===== config.mk =====
export PLATFORM = ihp-sg13g2
export DESIGN_NAME = tmds_channel_decoder
export DESIGN_NICKNAME = d
export VERILOG_FILES = /design/src/rtl/tmds_pkg.sv /design/src/rtl/tmds_symbol_decode.sv /design/src/rtl/tmds_channel_decoder.sv
export SDC_FILE = /design/constraint.sdc
export NUM_CORES = 1
export LEC_CHECK = 0
export ABC_AREA = 1
export BUFFER_PORTS_ARGS = -buffer_cell sg13g2_buf_4
export CAP_MARGIN = 10
export CORE_MARGIN = 35
export CORE_UTILIZATION = 50
export CTS_BUF_LIST = sg13g2_buf_8
export DETAILED_ROUTE_END_ITERATION = 8
export GPL_ROUTABILITY_DRIVEN = 0
export GPL_TIMING_DRIVEN = 0
export PLACE_DENSITY = 0.71
export RECOVER_POWER = 100
export SLEW_MARGIN = 15
export SYNTH_ARGS = -nofsm -noshare
export SYNTH_HDL_FRONTEND = slang
export SYNTH_SLANG_ARGS = --single-unit

===== constraint.sdc =====
create_clock -name CLK -period 4.2 [get_ports CLK]
set_input_delay 0.21 -clock CLK [delete_from_list [all_inputs] [get_ports CLK]]
set_output_delay 0.21 -clock CLK [all_outputs]
set_load 0.1 [all_outputs]

===== src/rtl/tmds_pkg.sv =====
// Shared TMDS definitions: control tokens, receiver state encoding and
// the decoded pixel payload.
package tmds_pkg;

  localparam int unsigned SYM_W   = 10;
  localparam int unsigned OFS_W   = 4;
  localparam int unsigned NUM_OFS = 10;

  localparam logic [SYM_W-1:0] CTRL_TOKEN_00 = 10'b1101010100;
  localparam logic [SYM_W-1:0] CTRL_TOKEN_01 = 10'b0010101011;
  localparam logic [SYM_W-1:0] CTRL_TOKEN_10 = 10'b0101010100;
  localparam logic [SYM_W-1:0] CTRL_TOKEN_11 = 10'b1010101011;

  typedef enum logic {
    ST_SEARCH = 1'b0,
    ST_LOCKED = 1'b1
  } state_t;

  typedef logic [OFS_W-1:0] ofs_t;

  typedef struct packed {
    logic [7:0] vd;
    logic [1:0] cd;
    logic       vde;
  } pix_t;

  // Bit offset walks 0..NUM_OFS-1 and wraps.
  function automatic ofs_t next_ofs(input ofs_t o);
    return (o == OFS_W'(NUM_OFS - 1)) ? '0 : o + ofs_t'(1);
  endfunction

endpackage


===== src/rtl/tmds_symbol_decode.sv =====
// Combinational decode of one aligned 10-bit TMDS symbol into control
// token / video data.
module tmds_symbol_decode
  import tmds_pkg::*;
(
  input  logic [SYM_W-1:0] sym,
  output logic             is_ctrl_c,
  output logic [1:0]       cd_c,
  output logic [7:0]       data_c
);

  logic [7:0] d;

  always_comb begin
    is_ctrl_c = 1'b1;
    cd_c      = 2'b00;
    case (sym)
      CTRL_TOKEN_00: cd_c = 2'b00;
      CTRL_TOKEN_01: cd_c = 2'b01;
      CTRL_TOKEN_10: cd_c = 2'b10;
      CTRL_TOKEN_11: cd_c = 2'b11;
      default:       is_ctrl_c = 1'b0;
    endcase
  end

  // Undo the optional inversion, then the XOR/XNOR transition chain.
  always_comb begin
    d         = sym[9] ? ~sym[7:0] : sym[7:0];
    data_c    = '0;
    data_c[0] = d[0];
    for (int i = 1; i < 8; i++) begin
      data_c[i] = sym[8] ? (d[i] ^ d[i-1]) : ~(d[i] ^ d[i-1]);
    end
  end

endmodule


===== src/rtl/tmds_channel_decoder.sv =====
// One TMDS receive channel: word alignment from control-token runs,
// lock supervision and registered symbol decode.
module tmds_channel_decoder
  import tmds_pkg::*;
#(
  parameter int unsigned SEARCH_WINDOW = 2048,
  parameter int unsigned LOCK_RUN      = 8,
  parameter int unsigned LOSS_WINDOW   = 4096
) (
  input  logic             CLK,
  input  logic             RSTn,
  input  logic [SYM_W-1:0] TMDS_in,
  output logic [7:0]       VD,
  output logic [1:0]       CD,
  output logic             VDE,
  output logic             LOCKED,
  output logic [OFS_W-1:0] ALIGN_OFS
);

  localparam int unsigned MAX_A = (SEARCH_WINDOW > LOSS_WINDOW) ? SEARCH_WINDOW : LOSS_WINDOW;
  localparam int unsigned MAX_C = (MAX_A > LOCK_RUN) ? MAX_A : LOCK_RUN;
  localparam int unsigned CNT_W = $clog2(MAX_C + 1);

  typedef logic [CNT_W-1:0] cnt_t;

  function automatic cnt_t sat_inc(input cnt_t v);
    return (&v) ? v : v + cnt_t'(1);
  endfunction

  logic [SYM_W-1:0]   prev;
  logic [SYM_W-1:0]   sym;
  logic [2*SYM_W-1:0] win;
  state_t             state, state_nxt;
  ofs_t               ofs_nxt;
  cnt_t               cyc, cyc_nxt, run, run_nxt, gap, gap_nxt, run_inc;
  pix_t               out_nxt;
  logic               is_ctrl;
  logic [1:0]         dec_cd;
  logic [7:0]         dec_data;

  assign win = {TMDS_in, prev};

  tmds_symbol_decode u_dec (
    .sym       (sym),
    .is_ctrl_c (is_ctrl),
    .cd_c      (dec_cd),
    .data_c    (dec_data)
  );

  always_ff @(posedge CLK or negedge RSTn) begin
    if (!RSTn) begin
      prev      <= '0;
      sym       <= '0;
      state     <= ST_SEARCH;
      ALIGN_OFS <= '0;
      cyc       <= '0;
      run       <= '0;
      gap       <= '0;
      VD        <= '0;
      CD        <= '0;
      VDE       <= 1'b0;
      LOCKED    <= 1'b0;
    end else begin
      prev      <= TMDS_in;
      sym       <= SYM_W'(win >> ALIGN_OFS);
      state     <= state_nxt;
      ALIGN_OFS <= ofs_nxt;
      cyc       <= cyc_nxt;
      run       <= run_nxt;
      gap       <= gap_nxt;
      VD        <= out_nxt.vd;
      CD        <= out_nxt.cd;
      VDE       <= out_nxt.vde;
      LOCKED    <= (state_nxt == ST_LOCKED);
    end
  end

  // Next state, counters and outputs; a lock in the same cycle as a window
  // expiry wins so the offset is kept.
  always_comb begin
    state_nxt = state;
    ofs_nxt   = ALIGN_OFS;
    cyc_nxt   = cyc;
    run_nxt   = run;
    gap_nxt   = gap;
    run_inc   = sat_inc(run);
    out_nxt   = '0;

    case (state)
      ST_SEARCH: begin
        cyc_nxt = sat_inc(cyc);
        run_nxt = is_ctrl ? run_inc : '0;
        if (is_ctrl && (run_inc >= CNT_W'(LOCK_RUN))) begin
          state_nxt = ST_LOCKED;
          cyc_nxt   = '0;
          run_nxt   = '0;
          gap_nxt   = '0;
        end else if (cyc == CNT_W'(SEARCH_WINDOW - 1)) begin
          ofs_nxt = next_ofs(ALIGN_OFS);
          cyc_nxt = '0;
          run_nxt = '0;
        end
      end
      ST_LOCKED: begin
        gap_nxt = is_ctrl ? '0 : sat_inc(gap);
        if (!is_ctrl && (gap == CNT_W'(LOSS_WINDOW - 1))) begin
          state_nxt = ST_SEARCH;
          cyc_nxt   = '0;
          run_nxt   = '0;
          gap_nxt   = '0;
        end
      end
      default: state_nxt = ST_SEARCH;
    endcase

    if (state_nxt == ST_LOCKED) begin
      if (is_ctrl) begin
        out_nxt.cd = dec_cd;
      end else begin
        out_nxt.vd  = dec_data;
        out_nxt.cd  = CD;
        out_nxt.vde = 1'b1;
      end
    end
  end

endmodule


==> results of run 1 <==
[power breakdown]
part,switching [mW],internal (mW)
registers,0.00440,0.837
clock network,0.183,0.305
logic,0.0252,0.0176
[worst paths after layout]
| path | start | cells after the start | end | slack, ps |
|---|---|---|---|---|
| max | gap[0] | 11 | cyc[2] | 2070 |
| min | TMDS_in[3] | 1 | prev[3] | 90 |
| max reg2reg | gap[0] | 11 | cyc[2] | 2070 |
| min reg2reg | CD[1] | 2 | CD[1] | 290 |
| max in group asynchronous | RSTn | 4 | cyc[12] | 3270 |
| min in group asynchronous | RSTn | 3 | sym[7] | 590 |
[worst register-to-register path, stage by stage (launching register included)]
cell and delay, ps:
dfrbpq_1 210, nand2_1 150, nor3_1 270, nand4_1 270, nor3_1 220, nand4_1 230
nand2_1 150, nand2_1 120, buf_1 120, buf_1 160, nand2_1 70, nand2_2 50
[placed cells by master (no fill, tap or decap), drive strengths merged]
cell type	instances
nand4	4
or3	1
mux2	6
nand2b	16
nor3	8
a221oi	1
dfrbpq	65
o21ai	43
nor4	1
a21oi	26
nor2	36
nand3	27
xor2	3
buf	78
xnor2	21
a21o	4
or2	1
dlygate4sd2	5
inv	61
nor2b	4
nand3b	2
nand2	107
[sequential cells by signal, indices dropped and copies added (netlist names)]
register and cells:
cyc 13, gap 13, prev 10, sym 10, VD 8, ALIGN_OFS 4
run 3, CD 2, VDE 1, state 1
[through the flow]
step | utilization (%) | instances | worst slack [ps]
floorplan | - | 435 | 2710
global placement | 55.3 | 462 | 2620
detailed placement | 56.8 | 488 | 2350
CTS | 60.7 | 520 | 2330
global route | 58.5 | 520 | 1830
finish | 58.5 | 520 | 2070
[metal layers]
layer / wire [µm] / share of wire, %
Metal4: 420 / 3.7
Metal2: 6260 / 54
Metal3: 4820 / 42
Metal5: 0 / 0
[cell families after synthesis]
logic type	count (synthesis)	synth area share, %
AND/OR/NAND/NOR	207	27.3
AO/OA/AOI/OAI	74	10.8
flip-flops	65	49.2
buffers and inverters	59	5.66
XOR/XNOR	24	5.38
multiplexers	6	1.68
[final cells by class]
cell class | instances | area (µm²)
Multi-Input combinational cell | 311 | 2830
Clock buffer | 17 | 401
Inverter | 46 | 254
Fill cell | 707 | 5150
Sequential cell | 65 | 3180
Buffer | 13 | 94.3
Clock inverter | 15 | 81.6
Timing Repair Buffer | 53 | 421
==> impl_metrics.csv, run 1 <==
group,metric,value,unit
floorplan,io_pins,28,
status,status,"finished, violations left",
sta,fmaxAchievable,469,MHz
global_route,use_metal3,7.38,%
run,drv_cap,0,
logic_synthesis,seq_area_frac_synth,49.2,%
drt,wl_per_cell,22.1,µm
pwr,p_leak,351,nW
setup_path,cp_slowest_cell,"nor3_1",
global_route,track_usage,4.84,%
drt,first_pass_iters,4,
sta,finClkSkew,6.94,ps
setup_path,worstPathRequired,4310,ps
drt,viasPerCell,5.82,
logic_synthesis,synth_area,6470,µm²
logic_synthesis,ys_top_cells_by_count,"81 x nand2_1, 65 x dfrbpq_1, 43 x inv_1, 43 x o21ai_1, 36 x nor2_1",
cells_and_area,area_growth,12.3,%
cells_and_area,layout-drive-gt1-share,5.96,%
clocking,clk_pin_slew,30,ps
pwr,power,1.37,mW
setup_path,crit_chain,"nand2_1, nor3_1, nand4_1, nor3_1, nand4_1, nand2_1, nand2_1, buf_1, buf_1, nand2_1, nand2_2",
logic_synthesis,yosys.area.top_type,"dfrbpq_1",
global_route,grt_max_degree,17,
placed_design,hpwl,8870,µm
setup_path,critPathTopFamily,"simple AND/OR/NAND/NOR gates",
cells_and_area,final_cell_area,7270,µm²
logic_synthesis,yosysWarnings,1,
sta,rsz0062_at_grt,"false",
setup_path,critPathMostFrequentCell,"nand2_1",
sta,hold_viol,0,
sta,drv_fanout,1,
floorplan,taps,0,
placed_design,dpl_cell_area,7050,µm²
sta,finalSetupViolations,0,
worst_hold_path,hold_class,"in2reg",
drt,dr_total_vias,3024,
setup_path,arrival,2240,ps
setup_path,crit_path_end_kind,"register",
clocking,ctsHoldBuffers,0,
global_route,metal2_usage,12.4,%
clocking,cts_made_buffers,17,
sta,tightest_slew,428,ps
cells_and_area,nets,519,
floorplan,start_util,52.1,%
pwr,ir_drop,2.58,mV
drt,wirelength,11500,µm
global_route,grt_util_metal4,0.0776,%
global_route,grt_overflow_total,0,
logic_synthesis,ys_ff_latch,65,
logic_synthesis,ys_top_cells_by_area,"dfrbpq_1 49%, nand2_1 9.1%, o21ai_1 6.0%",
logic_synthesis,synthMostInstantiatedCell,"nand2_1",
logic_synthesis,synth.avg_cell_area,14.9,µm²
sta,hold_slack,93.5,ps
clocking,cts_num_sinks,65,
clocking,clk_latency,230,ps
logic_synthesis,synthFlopType,"dfrbpq_1",
setup_path,worst-path-max-fanout,8,
floorplan,num_rows,29,
global_route,antenna_found_initial,0,
global_route,grt_pass1_wl,19000,µm
logic_synthesis,synth_top_area_share,49.2,%
placed_design,io_buffer_count,27,
global_route,gr-max-usage-layer,"Metal2",
drt,drt_first_iter_violations,129,
clocking,cts_resized,0,
cells_and_area,antenna_cells,0,
sta,post-route-min-period,2130,ps
clocking,cts_max_level,4,
drt,drc,0,
global_route,grt_pass1_vias,3108,
clocking,cts_setup_buffers,0,
floorplan,coreArea,12400,µm²
logic_synthesis,synthDistinctLibCells,27,
setup_path,path_buf_inv,2,
drt,ant_nets,0,
sta,finalCritPeriodShare,50.8,%
floorplan,die-area,33800,µm²
clocking,clockRootBuffer,"buf_8",
logic_synthesis,netlist_instances,435,
sta,relSlewSlack,82.9,%
status,violations,"max-fanout violations",
clocking,cts_tree,"built",
floorplan,die_width,184,µm
pwr,power_density,189,nW/µm²
clocking,cts.path.max_buffers,2,
setup_path,critPathLaunchType,"register",
sta,final_max_slew_viol_count,0,
sta,fin_setup_tns,0,ps
logic_synthesis,synth_fp_nets,447,
floorplan,dieHeight,184,µm
setup_path,crit_type,"reg2reg",
setup_path,slowest_delay,270,ps
No activity file was read; power rests on OpenSTA's default activity.
==> run 2: changes to the inputs <==
--- a/config.mk
+++ b/config.mk
@@ -14,7 +14,7 @@
 export DETAILED_ROUTE_END_ITERATION = 8
 export GPL_ROUTABILITY_DRIVEN = 0
 export GPL_TIMING_DRIVEN = 0
-export PLACE_DENSITY = 0.71
+export PLACE_DENSITY = 0.73
 export RECOVER_POWER = 100
 export SLEW_MARGIN = 15
 export SYNTH_ARGS = -nofsm -noshare
==> constraint.sdc (replaced) <==
create_clock -name CLK -period 1.7 [get_ports CLK]
set_input_delay 0.085 -clock CLK [delete_from_list [all_inputs] [get_ports CLK]]
set_output_delay 0.085 -clock CLK [all_outputs]
set_load 0.1 [all_outputs]
==> run 2 against run 1 <==
Compared with the run above: critical path depth grew 1; the run still ends with max-fanout violations unresolved; critical endpoint is now cyc[10]; maximum frequency grew 32%; clock power grew to 2.5 times the previous value.
==> impl_metrics.csv, run 2 (synthesis results as in run 1) <==
group,metric,value,unit
cells_and_area,area_growth,18.7,%
cells_and_area,most-common-layout-cells,"82 x nand2_1, 63 x dfrbpq_1, 61 x buf_1, 58 x inv_1, 43 x o21ai_1",
worst_hold_path,hold_class,"reg2reg",
setup_path,setup.worst_path.start,"cyc[0]",
setup_path,r2r_start,"cyc[0]",
setup_path,critPathLaunchType,"register",
drt,viasPerCell,5.79,
placed_design,hpwl,9010,µm
floorplan,start_util,52.1,%
sta,tightest_slew,440,ps
sta,finClkSkew,4.37,ps
pwr,power,3.42,mW
cells_and_area,antenna_cells,0,
global_route,grt_max_degree,17,
pwr,ir_drop,8.53,mV
clocking,cts_max_level,4,
cells_and_area,layout-drive-gt1-share,10.9,%
cells_and_area,nets,540,
global_route,grt_overflow_total,0,
setup_path,critPathCapture,"cyc[10]",
floorplan,die_width,184,µm
drt,first_pass_iters,4,
drt,drt_first_iter_violations,149,
sta,relSlewSlack,82.5,%
setup_path,reg2reg_depth,12,
setup_path,rrSetupSlack,80,ps
clocking,cts_made_buffers,17,
clocking,clk_pin_slew,30,ps
global_route,use_metal3,7.48,%
drt,dr_total_vias,3131,
setup_path,worstPathRequired,1810,ps
pwr,power_density,446,nW/µm²
floorplan,dieHeight,184,µm
floorplan,taps,0,
placed_design,io_buffer_count,27,
status,status,"finished, violations left",
sta,post-route-min-period,1620,ps
setup_path,worst-path-max-fanout,8,
setup_path,crit_path_end_kind,"register",
cells_and_area,top_regs,"cyc x13, gap x13",
drt,ant_nets,0,
global_route,grt_pass1_wl,19000,µm
global_route,antenna_found_initial,0,
sta,final_max_slew_viol_count,0,
drt,wirelength,12000,µm
clocking,cts_num_sinks,65,
global_route,grt_pass1_vias,3080,
cells_and_area,nFillCells,638,
clocking,clk_latency,230,ps
drt,drc,0,
sta,hold_viol,0,
global_route,track_usage,4.88,%
floorplan,num_rows,29,
sta,drv_fanout,1,
setup_path,rr_endpoint,"cyc[10]",
sta,worst_slack,84.5,ps
global_route,metal2_usage,12.6,%
cells_and_area,mostFrequentLayoutCell,"nand2_1",
floorplan,die-area,33800,µm²
global_route,gr-max-usage-layer,"Metal2",
sta,fmaxAchievable,619,MHz
run,drv_cap,0,
placed_design,dp_slack,-144,ps
clocking,cts_tree,"built",
sta,hold_slack,285,ps
pwr,p_leak,341,nW
sta,finalCritPeriodShare,95.0,%
drt,wl_per_cell,22.1,µm
floorplan,io_pins,28,
sta,fin_setup_tns,0,ps
setup_path,arrival,1720,ps
clocking,clockRootBuffer,"buf_8",
setup_path,crit_type,"reg2reg",
clocking,cts.path.max_buffers,2,
sta,finalSetupViolations,0,
status,violations,"max-fanout violations",
floorplan,coreArea,12400,µm²
global_route,grt_util_metal4,0,%
-- run 2: changes by cell type in the layout (fill, tap and decap cells not counted), moves of 4 or more --
cell,delta
nor3_1,-4
dlygate4sd2_1,+6
nand2_2,+14
nand2_1,-14
dlygate4sd3_1,+10
nor3_2,+4
-- run 2: worst min path at each step --
stage | start | end | slack (ps) | cells past startpoint
2_1_floorplan | TMDS_in[0] | prev[0] | 120 | 0
3_3_place_gp | TMDS_in[9] | prev[9] | 180 | 1
3_5_place_dp | TMDS_in[3] | prev[3] | 180 | 1
4_1_cts | cyc[3] | cyc[3] | 290 | 2
5_1_grt | cyc[3] | cyc[3] | 300 | 2
6_report | cyc[3] | cyc[3] | 290 | 2
-- run 2: where the power goes --
group	internal, mW	switching, mW
Sequential	2.07	0.0115
Combinational	0.0590	0.0642
Clock	0.753	0.469
-- run 2: critical path, cell delays in order (launching register included) --
cell and delay [ps]:
dfrbpq_2 210, nand2_2 80, nor3_2 140, nand3_1 150
nor3_2 180, nand3_1 170, nor2_1 100, nand3_1 100
nand2_2 70, buf_8 90, buf_4 120, nand2_2 60
nand2_2 30
-- run 2: what timing repair did --
action	4_1_cts	5_1_grt
hold buffers	10	0
setup buffers	3	8
hold endpoints to repair	10	0
gates resized for setup	1	7
pin swaps	3	7
endpoints found under the setup margin	10	33
-- run 2: layer usage --
metal	up-vias	wire (µm)
Metal5	-	20
Metal3	89	5000
Metal2	1379	6460
Metal1	1661	-
Metal4	2	480
-- run 2: stage by stage --
step / util [%] / cells / area (µm²)
floorplan: - / 435 / 6470
global placement: 55.3 / 462 / 6860
detailed placement: 56.8 / 488 / 7050
CTS: 62.2 / 533 / 7720
global route: 61.9 / 541 / 7680
finish: 61.9 / 541 / 7680
-- run 2: final cells by class --
type                            count  area [µm²]  area share (%)
Timing Repair Buffer               74         726            9.45
Buffer                             13         111            1.44
Multi-Input combinational cell    311        2920            38.0
Sequential cell                    65        3190            41.5
Clock buffer                       17         401            5.22
Inverter                           46         256            3.33
Clock inverter                     15        81.6            1.06
==> run 3: changes to the inputs <==
--- a/config.mk
+++ b/config.mk
@@ -8,6 +8,7 @@
 export ABC_AREA = 1
 export BUFFER_PORTS_ARGS = -buffer_cell sg13g2_buf_4
 export CAP_MARGIN = 10
+export CORE_ASPECT_RATIO = 1.25
 export CORE_MARGIN = 35
 export CORE_UTILIZATION = 50
 export CTS_BUF_LIST = sg13g2_buf_8
==> run 3 against run 2 <==
Compared with the run above: the flow still finishes with violations (max-fanout violations); clock skew down 0.65 ps; die area up 0.29%; sequential power about the same; critical path depth down 1; critical path type unchanged; critical endpoint is now cyc[6]; highest routed layer is now Metal4.
==> impl_metrics.csv, run 3 (synthesis results as in run 1) <==
group,metric,value,unit
pwr,power,3.41,mW
clocking,cts.path.max_buffers,2,
sta,finalSetupViolations,0,
sta,tightest_slew,450,ps
cells_and_area,nets,536,
status,violations,"max-fanout violations",
clocking,cts_num_sinks,65,
setup_path,slowest_delay,220,ps
global_route,track_usage,4.70,%
drt,dr_total_vias,3090,
floorplan,die-area,33900,µm²
cells_and_area,area_growth,17.9,%
drt,viasPerCell,5.75,
cells_and_area,most-common-layout-cells,"85 x nand2_1, 64 x dfrbpq_1, 60 x buf_1, 57 x inv_1, 43 x o21ai_1",
worst_hold_path,hold_class,"reg2reg",
drt,wirelength,11500,µm
drt,first_pass_iters,4,
clocking,cts_max_level,4,
cells_and_area,mostFrequentLayoutCell,"nand2_1",
floorplan,dieHeight,197,µm
floorplan,io_pins,28,
pwr,power_density,447,nW/µm²
setup_path,critPathMostFrequentCell,"nand2_2",
sta,rsz0062_at_grt,"false",
floorplan,num_rows,32,
floorplan,start_util,52.8,%
drt,drt-metal2-wl,6330,µm
floorplan,die_width,172,µm
global_route,grt_pass1_vias,2986,
cells_and_area,layout-drive-gt1-share,10.1,%
sta,final_max_slew_viol_count,0,
setup_path,crit_type,"reg2reg",
global_route,grt_pass1_wl,18400,µm
setup_path,arrival,1690,ps
placed_design,hpwl,8830,µm
setup_path,critPathLaunchType,"register",
cells_and_area,top_regs,"cyc x13, gap x13",
drt,routed-wl-metal4,465,µm
cells_and_area,nFillCells,687,
cells_and_area,antenna_cells,0,
global_route,grt_overflow_total,0,
global_route,antenna_found_initial,0,
sta,post-route-min-period,1580,ps
floorplan,coreArea,12300,µm²
sta,relSlewSlack,82.1,%
clocking,clk_pin_slew,30,ps
setup_path,crit_chain,"nand2_2, nor3_2, nand4_1, nor3_2, nand4_1, nand2_2, nand2_2, buf_8, buf_4, nand2_1, nand2_2",
floorplan,taps,0,
drt,metal3_length,4680,µm
clocking,clockRootBuffer,"buf_8",
global_route,grt_max_degree,17,
setup_path,crit_path_end_kind,"register",
sta,drv_fanout,1,
sta,finClkSkew,3.72,ps
clocking,clk_latency,220,ps
clocking,cts_made_buffers,17,
clocking,cts_tree,"built",
pwr,p_leak,325,nW
sta,finalCritPeriodShare,92.7,%
pwr,ir_drop,7.61,mV
drt,wl_per_cell,21.4,µm
sta,hold_viol,0,
placed_design,dpl_cell_area,7050,µm²
sta,hold_slack,283,ps
drt,drc,0,
setup_path,worstPathRequired,1810,ps
status,status,"finished, violations left",
run,drv_cap,0,
drt,drt_first_iter_violations,119,
cells_and_area,final_cell_area,7630,µm²
sta,fmaxAchievable,634,MHz
setup_path,cp_slowest_cell,"dfrbpq_1",
placed_design,io_buffer_count,27,
drt,ant_nets,0,
setup_path,worst-path-max-fanout,8,
## run 3: changes by cell type in the layout (fill, tap and decap cells not counted), sizes merged
cell	delta
buf	-3
dlygate4sd2	-1
## run 3: final cells by class
class	count	area, µm²	share of cell area, %
inverters	46	258	3.38
plain buffers	13	111	1.45
multi-input cells	311	2910	38.1
flip-flops and latches	65	3190	41.8
clock buffers	17	401	5.26
repair buffers	70	680	8.92
clock inverters	15	81.6	1.07
## run 3: what timing repair did
item                       in CTS  in global routing
hold endpoints to repair       10                  0
setup endpoints to repair      10                 20
gates resized for setup         1                  6
hold buffers                   10                  0
setup buffers                   3                  4
pin swaps                       3                  5
## run 3: final timing paths
| kind | startpoint | endpoint | slack, ps | cells after the start |
|---|---|---|---|---|
| setup / recovery | gap[0] | cyc[6] | 120 | 11 |
| hold / removal | gap[12] | gap[12] | 280 | 2 |
| setup reg to reg | gap[0] | cyc[6] | 120 | 11 |
| hold reg to reg | gap[12] | gap[12] | 280 | 2 |
| max in group asynchronous | RSTn | sym[1] | 760 | 5 |
| min in group asynchronous | RSTn | gap[6] | 460 | 3 |
## run 3: through the flow
stage	std cells	setup WS, ps	util [%]	TNS (ps)
after global routing	537	5.98	62.2	0
after detailed placement	488	-144	57.6	-1120
after CTS	533	62.0	63.0	0
after global placement	462	109	56.0	0
after floorplan	435	211	-	0
final	537	124	62.2	0
## run 3: worst max-delay path, delay by kind of cell (launching register included)
kind          cells  cell delay (ps)
buf+inv           2              190
simple gates      9             1050
flops             1              220
## run 3: power breakdown
part / total (mW) / internal, mW / switching, mW
clock network: 1.21 / 0.753 / 0.457
registers: 2.08 / 2.07 / 0.0112
logic: 0.121 / 0.0588 / 0.0623
total: 3.41 / 2.88 / 0.531
## run 3: routing by layer
layer   vias up  GRT usage, %  part of all wire [%]
Metal1     1651             -                     -
Metal2     1361          12.2                    55
Metal3       78          6.87                    41
Metal4        0         0.246                   4.1
Metal5        -             0                     0
